<file path="config.mk">
export PLATFORM = ihp-sg13g2
export DESIGN_NAME = sseg_mux_ctrl
export DESIGN_NICKNAME = d
export VERILOG_FILES = /design/src/rtl/sseg_mux_ctrl.sv
export SDC_FILE = /design/constraint.sdc
export NUM_CORES = 1
export LEC_CHECK = 0
export BUFFER_PORTS_ARGS = -buffer_cell sg13g2_buf_4
export CAP_MARGIN = 0
export CORE_MARGIN = 25
export CORE_UTILIZATION = 61
export DETAILED_ROUTE_END_ITERATION = 8
export GPL_ROUTABILITY_DRIVEN = 0
export PLACE_DENSITY = 0.86
export SYNTH_ARGS = -nofsm -noshare
export SYNTH_HDL_FRONTEND = slang
export SYNTH_SLANG_ARGS = --single-unit
</file>
<file path="constraint.sdc">
create_clock -name clk -period 1.8 [get_ports clk]
set_input_delay 0.18 -clock clk [delete_from_list [all_inputs] [get_ports clk]]
set_output_delay 0.18 -clock clk [all_outputs]
set_load 0.1 [all_outputs]
</file>
<file path="src/rtl/sseg_mux_ctrl.sv">
// ---------------------------------------------------------------------------
// sseg_mux_ctrl
// Four-digit common-anode seven-segment controller on the peripheral bus.
// Holds an MSB and an LSB display byte. Both bytes are writable and can be
// read back. The four hex nibbles are time-multiplexed onto the shared
// segment lines. Each digit slot lasts SCAN_DIV clocks. The last clock of
// every slot is blanked so that the previous digit does not ghost into the
// next one.
//
// Optional build macro:
//   SSEG_LZB_EN - leading-zero blanking. Digits 3..1 stay dark while their
//                 nibble and every higher nibble are zero. Digit 0 is
//                 always driven.
// ---------------------------------------------------------------------------
module sseg_mux_ctrl #(
    parameter int SCAN_DIV = 50000,
    parameter int CNT_W    = 16
) (
    input  logic       clk,
    input  logic       reset,
    input  logic       we,
    input  logic [7:0] data_in,
    input  logic       en7seg,
    input  logic       en7segMSB,
    input  logic       en7segLSB,
    output logic [7:0] data_out,
    output logic [3:0] an,
    output logic [6:0] seg,
    output logic       dp
);

    localparam logic [CNT_W-1:0] LAST_CNT  = CNT_W'(SCAN_DIV - 1);
    localparam logic [CNT_W-1:0] CNT_ONE   = {{(CNT_W-1){1'b0}}, 1'b1};
    localparam logic [CNT_W-1:0] CNT_ZERO  = {CNT_W{1'b0}};
    localparam logic [3:0]       AN_OFF    = 4'b1111;
    localparam logic [6:0]       SEG_BLANK = 7'b1111111;

    // Active-low {g,f,e,d,c,b,a} pattern for one hex nibble.
    function automatic logic [6:0] hex_to_seg(input logic [3:0] nib);
        logic [6:0] pat;
        case (nib)
            4'h0:    pat = 7'b1000000;
            4'h1:    pat = 7'b1111001;
            4'h2:    pat = 7'b0100100;
            4'h3:    pat = 7'b0110000;
            4'h4:    pat = 7'b0011001;
            4'h5:    pat = 7'b0010010;
            4'h6:    pat = 7'b0000010;
            4'h7:    pat = 7'b1111000;
            4'h8:    pat = 7'b0000000;
            4'h9:    pat = 7'b0010000;
            4'hA:    pat = 7'b0001000;
            4'hB:    pat = 7'b0000011;
            4'hC:    pat = 7'b1000110;
            4'hD:    pat = 7'b0100001;
            4'hE:    pat = 7'b0000110;
            4'hF:    pat = 7'b0001110;
            default: pat = SEG_BLANK;
        endcase
        return pat;
    endfunction

    // One-hot-low anode pattern for a digit index (0 = rightmost).
    function automatic logic [3:0] idx_to_an(input logic [1:0] idx);
        logic [3:0] pat;
        case (idx)
            2'd0:    pat = 4'b1110;
            2'd1:    pat = 4'b1101;
            2'd2:    pat = 4'b1011;
            2'd3:    pat = 4'b0111;
            default: pat = AN_OFF;
        endcase
        return pat;
    endfunction

    // Nibble shown in a given digit slot.
    function automatic logic [3:0] idx_to_nib(input logic [1:0] idx,
                                              input logic [7:0] msb,
                                              input logic [7:0] lsb);
        logic [3:0] nib;
        case (idx)
            2'd0:    nib = lsb[3:0];
            2'd1:    nib = lsb[7:4];
            2'd2:    nib = msb[3:0];
            2'd3:    nib = msb[7:4];
            default: nib = 4'h0;
        endcase
        return nib;
    endfunction

`ifdef SSEG_LZB_EN
    // A digit is a leading zero when it and every digit above it are zero.
    function automatic logic is_leading_zero(input logic [1:0] idx,
                                             input logic [7:0] msb,
                                             input logic [7:0] lsb);
        logic lz;
        case (idx)
            2'd3:    lz = (msb[7:4] == 4'h0);
            2'd2:    lz = (msb == 8'h00);
            2'd1:    lz = (msb == 8'h00) && (lsb[7:4] == 4'h0);
            default: lz = 1'b0;
        endcase
        return lz;
    endfunction
`endif

    logic [7:0]       msb_reg_r;
    logic [7:0]       lsb_reg_r;
    logic [CNT_W-1:0] presc_r;
    logic [CNT_W-1:0] presc_nxt_s;
    logic [1:0]       idx_r;
    logic [1:0]       idx_nxt_s;
    logic             tick_s;
    logic             digit_dark_s;
    logic [3:0]       an_nxt_s;
    logic [6:0]       seg_nxt_s;
    logic [3:0]       an_r;
    logic [6:0]       seg_r;

    // Display registers: bus writes, either or both bytes per strobe.
    always_ff @(posedge clk or posedge reset) begin
        if (reset) begin
            msb_reg_r <= 8'h00;
            lsb_reg_r <= 8'h00;
        end else if (we && en7seg) begin
            if (en7segMSB) begin
                msb_reg_r <= data_in;
            end
            if (en7segLSB) begin
                lsb_reg_r <= data_in;
            end
        end
    end

    // Combinational read-back. MSB wins if both selects are high.
    always_comb begin
        data_out = 8'h00;
        if (en7seg && en7segMSB) begin
            data_out = msb_reg_r;
        end else if (en7seg && en7segLSB) begin
            data_out = lsb_reg_r;
        end else begin
            data_out = 8'h00;
        end
    end

    assign tick_s = (presc_r == LAST_CNT);

    // Scan state register: prescaler and current digit index.
    always_ff @(posedge clk or posedge reset) begin
        if (reset) begin
            presc_r <= CNT_ZERO;
            idx_r   <= 2'd0;
        end else begin
            presc_r <= presc_nxt_s;
            idx_r   <= idx_nxt_s;
        end
    end

    // Scan next state: the prescaler wraps on tick and the index advances mod 4.
    always_comb begin
        presc_nxt_s = presc_r;
        idx_nxt_s   = idx_r;
        if (tick_s) begin
            presc_nxt_s = CNT_ZERO;
            idx_nxt_s   = idx_r + 2'd1;
        end else begin
            presc_nxt_s = presc_r + CNT_ONE;
            idx_nxt_s   = idx_r;
        end
    end

    // Slot darkening: optional leading-zero suppression for the current digit.
    always_comb begin
        digit_dark_s = 1'b0;
`ifdef SSEG_LZB_EN
        digit_dark_s = is_leading_zero(idx_r, msb_reg_r, lsb_reg_r);
`else
        digit_dark_s = 1'b0;
`endif
    end

    // Pin values for the next cycle: blank on tick or on a dark slot, else the digit.
    always_comb begin
        an_nxt_s  = AN_OFF;
        seg_nxt_s = SEG_BLANK;
        if (tick_s || digit_dark_s) begin
            an_nxt_s  = AN_OFF;
            seg_nxt_s = SEG_BLANK;
        end else begin
            an_nxt_s  = idx_to_an(idx_r);
            seg_nxt_s = hex_to_seg(idx_to_nib(idx_r, msb_reg_r, lsb_reg_r));
        end
    end

    // Registered anode and segment pins; all dark while in reset.
    always_ff @(posedge clk or posedge reset) begin
        if (reset) begin
            an_r  <= AN_OFF;
            seg_r <= SEG_BLANK;
        end else begin
            an_r  <= an_nxt_s;
            seg_r <= seg_nxt_s;
        end
    end

    assign an  = an_r;
    assign seg = seg_r;
    assign dp  = 1'b1;

endmodule

</file>
# Word-level counts from Yosys, hierarchy flattened
# Memory sizes are Yosys's and may differ from the RTL's.
# Cells that the tools add are included.
# classes
n_mux	8
add_sub_neg	2
n_reduce_logical	6
n_eq_ne	4
# ops
cell	n
$pmux W4 S4	2
$add A16 B1 Y16 const B	1
$eq A16 B16 Y1 const B	1
$mux W16	1
$mux W8	2
$mux W4	2
$mux W7	1
$eq A2 B2 Y1 const B	2
$reduce_and A2 Y1	2
$logic_and A1 B1 Y1	3
$add A2 B1 Y2 const B	1
$eq A2 B1 Y1 const B	1
$logic_not A2 Y1	1
# totals
inputBits	14
romBits	112
n_memories	1
register_bits	45
out_inout_bits	20
wordCells	27
# memory_table
name	words	width	rd	rd_ports_with_merged_regs	wr	line_no	text
(name not given)	16	7	1	0	0	41	case (nib)

# Depth between registers and ports, before layout
# Gate-level depths: netlist (run 1).
# An unclocked memory read counts as a cell.
# depth
depth_word	5
mapped_depth	6

# Worst setup path after synthesis (run 1)
# Ideal clock, no wire load.
# synth_timing
path_type	in2out
start	input en7segMSB
end	output data_out[0]
stages	4
path_slack_ns	0.435
t_required_ns	1.620
arrival_ns	1.185
cell_sequence	buf_1 > buf_1 > a22oi_1 > nor2b_1
# synth_via
elab_chain_len	2
# synth_lines
element	line_no	text
start: declaration	24	input logic en7segMSB,
$logic_and A1 B1 Y1	138	if (en7seg && en7segMSB) begin
$mux W8	138	
end: declaration	26	output logic [7:0] data_out,
# No other way between the ends.

# Worst setup path after layout (run 1)
# layout_timing
start	register idx_r[1]
end	register seg_r[1] (netlist: seg[1])
# layout_via
elab_chain_len	5
elab_cells_between_ends	8
classes_between	eq/ne (3); mux (3); reduce/logical (1); memory (1)
# layout_lines
element	line_no	text
start: declaration	111	logic [1:0] idx_r;
start signal: assignment	156	idx_r <= idx_nxt_s;
$eq A2 B2 Y1 (tied with other cells)	81	case (idx)
$pmux W4 S4 (*)	81	
$mux W4 (*)	187	if (tick_s || digit_dark_s) begin
$mem_v2 Z16 W7 (*)	--	
$mux W7 (*)	187	
end signal: assignment	203	seg_r <= seg_nxt_s;
end: declaration	118	logic [6:0] seg_r;
# Mark *: on every way between the ends. The rest lies on a longest branch, timed or not. The select of a mux whose other input is x is not followed.
# A chain may end at the register's enable or synchronous reset.

==> run_results.csv, run 1 <==
group,metric,value,unit
setup_path,path_max_fanout,8,
timing,setup_violations,0,
timing,worst_slew_pin_slew,480,ps
yosys,syn_avg_cell_area,19.7,µm²
route,wl_per_cell,23.9,µm
clocking,h-tree-depth,3,
route,drc,0,
final_layout,num-fill-cells,312,
yosys,synth_ff_type,"dfrbpq_1",
placement,dp_slack,525,ps
global_route,grt_usage,0.0509,
setup_path,worstPathArrival,1380,ps
route,firstDrtPassIters,4,
clocking,cts_resized,0,
clocking,clockBufferDepth,2,
yosys,yosysWarnings,1,
setup_path,critPathRequiredTime,1880,ps
power,ir_worst_vdd,4810,µV
route,num_vias,1519,
floorplan,n_tap_cell,0,
route,viasPerCell,5.86,
floorplan,coreArea,6480,µm²
clocking,clock_latency,230,ps
floorplan,dieArea,17500,µm²
global_route,grt_pass1_wl,9780,µm
route,drt_iter0_markers,66,
timing,rsz0062_at_grt,"false",
power,powerDensity,522,nW/µm²
power,p_leak,0.138,µW
timing,drv_fanout,0,
yosys,syn_inst,211,
yosys,yosys.area.top_type,"dfrbpq_1",
floorplan,fp.dieW,132,µm
yosys,seq_area_frac_synth,0.531,
job,maxCapViolCount,0,
route,wl_metal4,56,µm
clocking,cts_root_buffer,"buf_4",
setup_path,crit_buf_inv,1,
global_route,antenna_found_initial,0,
placement,port-buffer-count,32,
setup_path,path_cells,"mux4_1 > buf_1 > nand2b_1 > nand2_1 > a221oi_1",
clocking,ctsHoldBuffers,0,
clocking,cts_tree,"built",
yosys,synth_cell_types,32,
setup_path,crit_family,"flip-flops",
power,p_total,2450,µW
floorplan,num_io_pins,34,
setup_path,cp_slowest_cell,"dfrbpq_1",
final_layout,layout-drive-gt1-share,0.178,
placement,dp_hpwl,4820,µm
run_status,status,"finished clean",
clocking,cts_made_buffers,9,
timing,finalMaxSlewViolations,0,
setup_path,cp-startpoint,"idx_r[1]",
min_path,min_from,"data_in[7]",
floorplan,rows,21,
route,metal2_length,3230,µm
route,drt_wl_total,6200,µm
timing,relSlewSlack,0.808,
yosys,synth_area,4150,µm²
route,metal3WireLength,2910,µm
global_route,grt_max_degree,9,
clocking,clk_pin_slew,40,ps
setup_path,max_stage_delay,360,ps
route,ant_nets,0,
timing,fin_skew,6.14,ps
min_path,min_path_type,"in2reg",
floorplan,die_h,132,µm
final_layout,diodes,0,
setup_path,end_kind,"flip-flop",
yosys,syn_nets,225,
final_layout,utilization,0.724,
yosys,synth_area_leaders,"dfrbpq_1 53%, mux2_1 7.4%, xnor2_1 4.5%",
setup_path,startpoint_type,"flip-flop",
timing,fin_crit_sh,0.723,
floorplan,start_util,0.641,
yosys,yosysTopAreaCellShare,0.531,
clocking,cts_num_sinks,45,
final_layout,syn_to_final_growth,13.0,%
yosys,ys_ff_latch,45,
final_layout,fin_nets,272,
setup_path,r2r_start,"idx_r[1]",
setup_path,worstSetupPathType,"reg2reg",
timing,tns,0,ps
global_route,first_global_vias,1559,
timing,finalHoldViolations,0,
global_route,grt_overflow,0,
timing,max_freq,768,MHz
timing,finalWorstSetupSlack,499,ps
timing,finalCriticalPeriod,1300,ps
clocking,postCtsSetupBuffers,0,
[power by group]
group | switching [µW] | internal, µW
Combinational | 342 | 198
Sequential | 42.5 | 1470
Clock | 207 | 188
Total | 592 | 1850
[cells in the final DEF (no fill, tap or decap)]
cell type / instances
nor3_2: 1
xor2_1: 3
and3_1: 2
nand3_1: 6
buf_1: 17
nor4_1: 2
tiehi: 1
mux2_1: 17
a22oi_1: 8
nor2_1: 9
nor2b_2: 1
a221oi_1: 5
mux2_2: 1
or2_1: 3
a21oi_1: 4
buf_4: 41
and2_1: 1
nor4_2: 2
and4_1: 1
xnor2_1: 13
nand4_1: 5
dfrbpq_1: 45
nor3_1: 8
mux4_1: 4
a21o_1: 1
nor2b_1: 17
nand2b_1: 5
nand2_1: 11
o21ai_1: 1
inv_1: 24
[stage by stage]
step           hold slack, ps  instance area (µm²)  std cells
3_3_place_gp              279                 4540        247
5_1_grt                   120                 4690        259
6_report                  144                 4690        259
4_1_cts                   135                 4690        259
2_1_floorplan             269                 4150        211
3_5_place_dp              285                 4540        247
[kinds of logic after synthesis]
logic type	synth area share
AO/OA/AOI/OAI	0.0524
XOR/XNOR	0.0560
buffers and inverters	0.0748
flip-flops	0.531
multiplexers	0.116
other	0.00175
AND/OR/NAND/NOR	0.168
[worst paths after layout]
path                       slack [ps]      endpoint  cells past startpoint
setup / recovery                  500        seg[1]                      5
hold / removal                    140  msb_reg_r[7]                      2
setup reg to reg                  500        seg[1]                      5
hold reg to reg                   300    presc_r[7]                      1
max in group asynchronous        1020        seg[6]                      4
min in group asynchronous         290  msb_reg_r[2]                      2
[worst register-to-register path, stage delays in order (launching register included)]
cell	delay, ps
dfrbpq_1	360
mux4_1	300
buf_1	160
nand2b_1	110
nand2_1	70
a221oi_1	160
[layout make-up]
cell class | instances | area (µm²) | area share
Clock inverter | 3 | 16.3 | 0.00348
Sequential cell | 45 | 2200 | 0.470
Timing Repair Buffer | 49 | 588 | 0.125
Inverter | 21 | 114 | 0.0244
Clock buffer | 9 | 131 | 0.0279
Multi-Input combinational cell | 131 | 1630 | 0.347
Tie cell | 1 | 7.26 | 0.00155
[Yosys cell counts, types with 2 or more instances]
| cell | n |
|---|---|
| nand2b_1 | 5 |
| buf_1 | 7 |
| nor2b_1 | 17 |
| mux2_1 | 17 |
| mux4_1 | 4 |
| nor3_1 | 8 |
| nor4_2 | 2 |
| buf_8 | 3 |
| xnor2_1 | 13 |
| nand2_1 | 11 |
| and3_1 | 2 |
| a22oi_1 | 8 |
| nor4_1 | 2 |
| buf_4 | 2 |
| or2_1 | 3 |
| xor2_1 | 3 |
| a21oi_1 | 4 |
| nand4_1 | 5 |
| nand3_1 | 6 |
| nor2_1 | 9 |
| inv_1 | 21 |
| a221oi_1 | 5 |
| dfrbpq_1 | 45 |
[routing by layer]
layer   vias up  global-route usage  share of wire
Metal5        -                   0              0
Metal4        0            0.000787         0.0090
Metal3       12              0.0850           0.47
Metal2      656               0.122           0.52
Metal1      851                   -              -
[state kept, by name (all words and copies together) (netlist names)]
| signal | flops |
|---|---|
| presc_r | 16 |
| msb_reg_r | 8 |
| an | 4 |
| seg | 7 |
| lsb_reg_r | 8 |
| idx_r | 2 |
No activity file was read; power rests on OpenSTA's default activity.
==> run 2: changes to the inputs <==
ABC_AREA = 1   (was unset)
CORE_UTILIZATION = 56   (was 61)
PLACE_DENSITY = 0.81   (was 0.86)
clock period = 1.2 ns   (was 1.8 ns; I/O delays follow)
==> run 2 against run 1 <==
  * Largest cell class unchanged
  * Via count up 27%
  * Hold slack got worse by 63 ps
  * Count of clock-buffer cells in the layout is 4 higher
  * Non-clock buffer count rose by 25
  * Sequential power rose by 47%
  * The flow now finishes with violations (negative setup slack)
  * Clock skew is 1.6 ps higher
  * Wire length increased by 17%
  * Total power rose by 46%
  * Combinational power rose by 30%
  * Clock power grew 62%
  * Largest power group unchanged
==> run_results.csv, run 2 <==
group,metric,value,unit
run_status,status,"finished with violations",
run_status,violations,"negative setup slack",
yosys,syn_inst,261,
route,wl_metal4,219,µm
setup_path,r2r_start,"presc_r[1]",
yosys,yosysMostFrequentCell,"inv_1",
yosys,synth_mux_area_frac,0,
yosys,seq_area_frac_synth,0.558,
yosys,yosysTopAreaCellShare,0.558,
placement,dp_slack,-78.7,ps
yosys,synth_common_cells,"54 x inv_1, 45 x dfrbpq_1, 37 x o21ai_1",
global_route,grt_pass1_wl,11200,µm
route,drc,0,
setup_path,startpoint_type,"flip-flop",
clocking,cts_num_sinks,45,
route,metal2_length,3860,µm
yosys,syn_nets,275,
global_route,grt_overflow,0,
setup_path,worstPathArrival,1350,ps
route,ant_nets,0,
timing,finalCriticalPeriod,1230,ps
placement,dp_hpwl,5370,µm
floorplan,start_util,0.596,
yosys,synth_compound_area_frac,0.102,
yosys,synth_area,3950,µm²
route,firstDrtPassIters,4,
clocking,cts_root_buffer,"buf_4",
route,drt_wl_total,7280,µm
timing,finalHoldViolations,0,
yosys,yosys.area.top_type,"dfrbpq_1",
final_layout,mostFrequentLayoutCells,"52 x inv_1, 41 x dfrbpq_1, 41 x buf_4, 40 x buf_1, 37 x o21ai_1",
timing,fin_crit_sh,1.02,
final_layout,top_register,"presc_r",
timing,drv_fanout,0,
floorplan,num_io_pins,34,
clocking,ctsHoldBuffers,0,
job,maxCapViolCount,0,
route,num_vias,1924,
global_route,grt_max_degree,9,
floorplan,rows,21,
clocking,clk_pin_slew,50,ps
timing,relSlewSlack,0.908,
yosys,synthSimpleGateAreaFrac,0.229,
timing,max_freq,815,MHz
power,p_total,3560,µW
timing,finalWorstSetupSlack,-26.6,ps
yosys,synth_xor_area_frac,0.0257,
timing,worst_slew_pin_slew,229,ps
power,powerDensity,714,nW/µm²
placement,port-buffer-count,32,
timing,fin_skew,7.73,ps
setup_path,worstSetupPathType,"reg2reg",
route,highest_layer,"Metal4",
global_route,first_global_vias,1933,
global_route,grt_usage,0.0555,
yosys,synth_area_leaders,"dfrbpq_1 56%, o21ai_1 8.5%, inv_1 7.4%",
route,metal3WireLength,3200,µm
final_layout,fin_nets,355,
setup_path,critPathRequiredTime,1320,ps
route,viasPerCell,5.56,
route,drt_iter0_markers,92,
floorplan,n_tap_cell,0,
yosys,synth_ff_type,"dfrbpq_1",
floorplan,fp.dieW,134,µm
clocking,cts_made_buffers,9,
clocking,h-tree-depth,3,
setup_path,path_max_fanout,3,
timing,rsz0062_at_grt,"true",
final_layout,syn_to_final_growth,26.2,%
clocking,clockBufferDepth,2,
final_layout,layout-drive-gt1-share,0.225,
final_layout,diodes,0,
min_path,min_from,"data_in[5]",
power,ir_worst_vdd,6180,µV
setup_path,end_kind,"flip-flop",
yosys,syn_avg_cell_area,15.1,µm²
yosys,synth_comb_area_leader,"simple AND/OR/NAND/NOR gates",
min_path,min_path_type,"in2reg",
yosys,ys_ff_latch,45,
floorplan,die_h,134,µm
clocking,cts_tree,"built",
final_layout,utilization,0.753,
final_layout,largest_reg_flops,16,
floorplan,coreArea,6630,µm²
setup_path,cp-startpoint,"presc_r[1]",
timing,setup_violations,3,
final_layout,final_common_cell,"inv_1",
floorplan,dieArea,18000,µm²
yosys,yosysWarnings,1,
route,wl_per_cell,21.0,µm
timing,finalMaxSlewViolations,0,
timing,hold-worst-slack,81.1,ps
global_route,antenna_found_initial,0,
final_layout,top_regs,"presc_r (16), lsb_reg_r (8), msb_reg_r (8)",
power,p_leak,0.134,µW
clocking,clock_latency,230,ps
yosys,synth_cell_types,23,
run 2: cell count changes in the layout (fill, tap and decap cells not counted), sizes merged, moves of 4 or more:
| cell | before | now |
|---|---|---|
| nand3 | 6 | 12 |
| nor2 | 9 | 23 |
| buf | 58 | 87 |
| nand2 | 11 | 39 |
| xnor2 | 13 | 5 |
| mux2 | 18 | 0 |
| nor3 | 9 | 13 |
| nor2b | 18 | 5 |
| nand2b | 5 | 1 |
| a22oi | 8 | 1 |
| mux4 | 4 | 0 |
| o21ai | 1 | 37 |
| inv | 24 | 57 |
run 2: worst max-delay path, stage by stage, from the launching register on:
cell      delay (ps)
dfrbpq_1         190
nand2_2           60
nor3_2            90
nand4_1          160
nor3_2           110
nand3_1          130
nor3_2           130
buf_1            100
nand3_1           70
nand2_1           50
nor2b_2           30
run 2: worst paths after layout:
| path | to | slack (ps) | cells after the start |
|---|---|---|---|
| setup / recovery | presc_r[15] | -30 | 10 |
| hold / removal | msb_reg_r[5] | 80 | 3 |
| setup reg to reg | presc_r[15] | -30 | 10 |
| hold reg to reg | msb_reg_r[0] | 300 | 2 |
| max in group asynchronous | seg[2] | 590 | 4 |
| min in group asynchronous | msb_reg_r[6] | 240 | 2 |
run 2: routing by layer:
| layer | vias up | global-route usage |
|---|---|---|
| Metal4 | 0 | 0 |
| Metal5 | - | 0 |
| Metal3 | 40 | 0.0913 |
| Metal2 | 855 | 0.136 |
| Metal1 | 1029 | - |
run 2: layout make-up:
type	instances	area (µm²)
sequential	45	2210
inverter	54	303
clock inverter	3	16.3
fill	307	1640
timing repair buffer	74	809
tie	1	7.26
multi-input combinational	156	1480
clock buffer	13	160
run 2: power by group:
part / switching [µW] / internal (µW) / total (µW)
logic: 495 / 206 / 701
registers: 47.0 / 2170 / 2220
clock network: 320 / 320 / 640
run 2: timing repair:
action | CTS | global route
pin swaps | 0 | 12
setup buffers | 0 | 17
gates resized for setup | 7 | 19
endpoints found under the setup margin | 6 | 13
run 2: cells by family (layout without fill, tap and decap cells):
kind of cell    after synthesis  count (layout)
other cells                   1               1
flops                        45              45
compound gates               43              43
buf+inv                      59             144
simple gates                106             106
xor+xnor                      7               7
run 2: metrics by stage:
step           setup TNS [ps]  instances  cell area, µm²
6_report                -32.5        346            4990
5_1_grt                  -571        346            4990
4_1_cts                     0        329            4780
3_5_place_dp             -282        313            4580
3_3_place_gp            -86.3        313            4580
2_1_floorplan            -361        261            3960
==> run 3: changes to the inputs <==
SETUP_SLACK_MARGIN = 0.4   (was unset)
SLEW_MARGIN = 25   (was unset)
==> run 3 against run 2 <==
  * The flow still finishes with violations (negative setup slack)
  * Clock power shrank 1%
  * Wire length grew 17%
  * Clock skew is essentially flat
  * Via count grew 9.4%
  * Sequential power is essentially flat
  * First-iteration DRC count grew 110%
  * Worst setup slack lost 67 ps
  * Cell area grew 7.2%
  * Critical path type unchanged
  * Critical endpoint is now presc_r[11]
==> run_results.csv, run 3 (synthesis gave the netlist of run 2 again) <==
group,metric,value,unit
final_layout,mostFrequentLayoutCells,"53 x buf_1, 37 x inv_1, 37 x o21ai_1, 34 x buf_4, 30 x nand2_1",
floorplan,die_h,134,µm
setup_path,r2r_slack,-90,ps
power,ir_worst_vdd,6230,µV
route,wl_per_cell,23.1,µm
placement,dp_hpwl,5440,µm
clocking,clock_latency,230,ps
timing,finalHoldViolations,0,
clocking,clk_pin_slew,50,ps
clocking,ctsHoldBuffers,0,
global_route,antenna_found_initial,0,
final_layout,fin_nets,379,
timing,relSlewSlack,0.897,
job,maxCapViolCount,0,
setup_path,cp_slowest_cell,"dfrbpq_2",
min_path,min_from,"data_in[7]",
setup_path,end_kind,"flip-flop",
floorplan,num_io_pins,34,
floorplan,fp.dieW,134,µm
floorplan,start_util,0.596,
power,p_leak,0.119,µW
timing,drv_fanout,0,
timing,hold-worst-slack,79.7,ps
setup_path,worstPathArrival,1400,ps
route,viasPerCell,5.72,
setup_path,path_max_fanout,3,
clocking,cts_made_buffers,9,
final_layout,multiInputGateArea,1520,µm²
setup_path,r2r_end,"presc_r[11]",
run_status,violations,"negative setup slack",
setup_path,path_cells,"nand2_2 > nor3_2 > nand4_1 > nor3_2 > buf_1 > buf_1 > buf_1 > buf_1 > buf_2 > a21oi_1 > nor2b_1",
final_layout,diodes,0,
timing,setup_violations,8,
final_layout,largest_reg_flops,16,
final_layout,final_common_cell,"buf_1",
floorplan,n_tap_cell,0,
final_layout,layout-drive-gt1-share,0.337,
clocking,cts_num_sinks,45,
global_route,grt_pass1_wl,12100,µm
min_path,min_path_type,"in2reg",
floorplan,coreArea,6630,µm²
setup_path,critPathRequiredTime,1310,ps
timing,finalMaxSlewViolations,0,
setup_path,worstSetupPathType,"reg2reg",
route,num_vias,2105,
min_path,min_to,"lsb_reg_r[7]",
timing,worst_slew_pin_slew,257,ps
min_path,hold_depth,3,
global_route,first_global_vias,1974,
final_layout,syn_to_final_growth,35.3,%
timing,max_freq,773,MHz
route,drt_iter0_markers,192,
setup_path,reg2reg_depth,11,
route,drt_wl_total,8480,µm
placement,dpl_cell_area,4630,µm²
route,ant_nets,0,
clocking,clockBufferDepth,2,
clocking,h-tree-depth,3,
global_route,grt_usage,0.0615,
global_route,grt_max_degree,9,
floorplan,rows,21,
timing,fin_skew,7.84,ps
route,drc,0,
placement,port-buffer-count,32,
setup_path,cpMostUsedCell,"buf_1",
floorplan,dieArea,18000,µm²
timing,fin_crit_sh,1.08,
clocking,cts_root_buffer,"buf_4",
setup_path,max_stage_delay,200,ps
route,firstDrtPassIters,4,
final_layout,top_register,"presc_r",
power,powerDensity,684,nW/µm²
timing,finalWorstSetupSlack,-93.4,ps
timing,rsz0062_at_grt,"true",
final_layout,top_regs,"presc_r (16), lsb_reg_r (8), msb_reg_r (8)",
run_status,status,"finished with violations",
final_layout,register_area,2230,µm²
timing,finalCriticalPeriod,1290,ps
final_layout,fin_area,5350,µm²
clocking,cts_tree,"built",
final_layout,num-fill-cells,282,
setup_path,r2r_start,"presc_r[1]",
setup_path,startpoint_type,"flip-flop",
global_route,grt_overflow,0,
run 3: what timing repair did:
item,in CTS,in global routing
pin swaps,24,10
gates resized for setup,38,14
endpoints found under the setup margin,33,33
setup buffers,31,16
run 3: how the worst max path moves through the flow:
stage / from / end / depth (start not counted)
floorplan: presc_r[1] / presc_r[15] / 9
global placement: presc_r[1] / presc_r[14] / 9
detailed placement: presc_r[1] / presc_r[15] / 9
CTS: presc_r[1] / presc_r[15] / 9
global route: presc_r[1] / presc_r[11] / 11
finish: presc_r[1] / presc_r[11] / 11
run 3: cell type report:
type	instances	area share
Clock buffer	11	0.0271
Clock inverter	3	0.00305
Inverter	54	0.0617
Multi-Input combinational cell	156	0.285
Sequential cell	45	0.418
Tie cell	1	0.00136
Timing Repair Buffer	98	0.204
run 3: power breakdown:
part | internal (µW) | total (µW) | switching [µW]
clock network | 302 | 631 | 329
registers | 2190 | 2240 | 48.5
logic | 257 | 789 | 532
run 3: metal layers:
metal / routed length [µm] / vias to the layer above / global-route usage
Metal1: - / 1085 / -
Metal2: 4580 / 916 / 0.162
Metal3: 3310 / 102 / 0.0917
Metal4: 577 / 2 / 0
Metal5: 16 / - / 0
run 3: metrics by stage:
stage,utilization,std cells,setup TNS [ps],total power (µW),worst slack [ps]
detailed placement,0.698,307,0,2930,3.61
global route,0.807,368,-1590,3800,-176
CTS,0.781,352,0,3630,55.9
floorplan,-,261,-353,2720,-175
finish,0.807,368,-324,3660,-93.4
global placement,0.698,307,0,2910,54.0
run 3: worst max-delay path: cells and delay by family (launching register included):
family / cells / cell delay [ps]
and+or+nand+nor: 5 / 520
AOI/OAI and AO/OA: 1 / 80
DFF: 1 / 200
buffers and inverters: 5 / 380
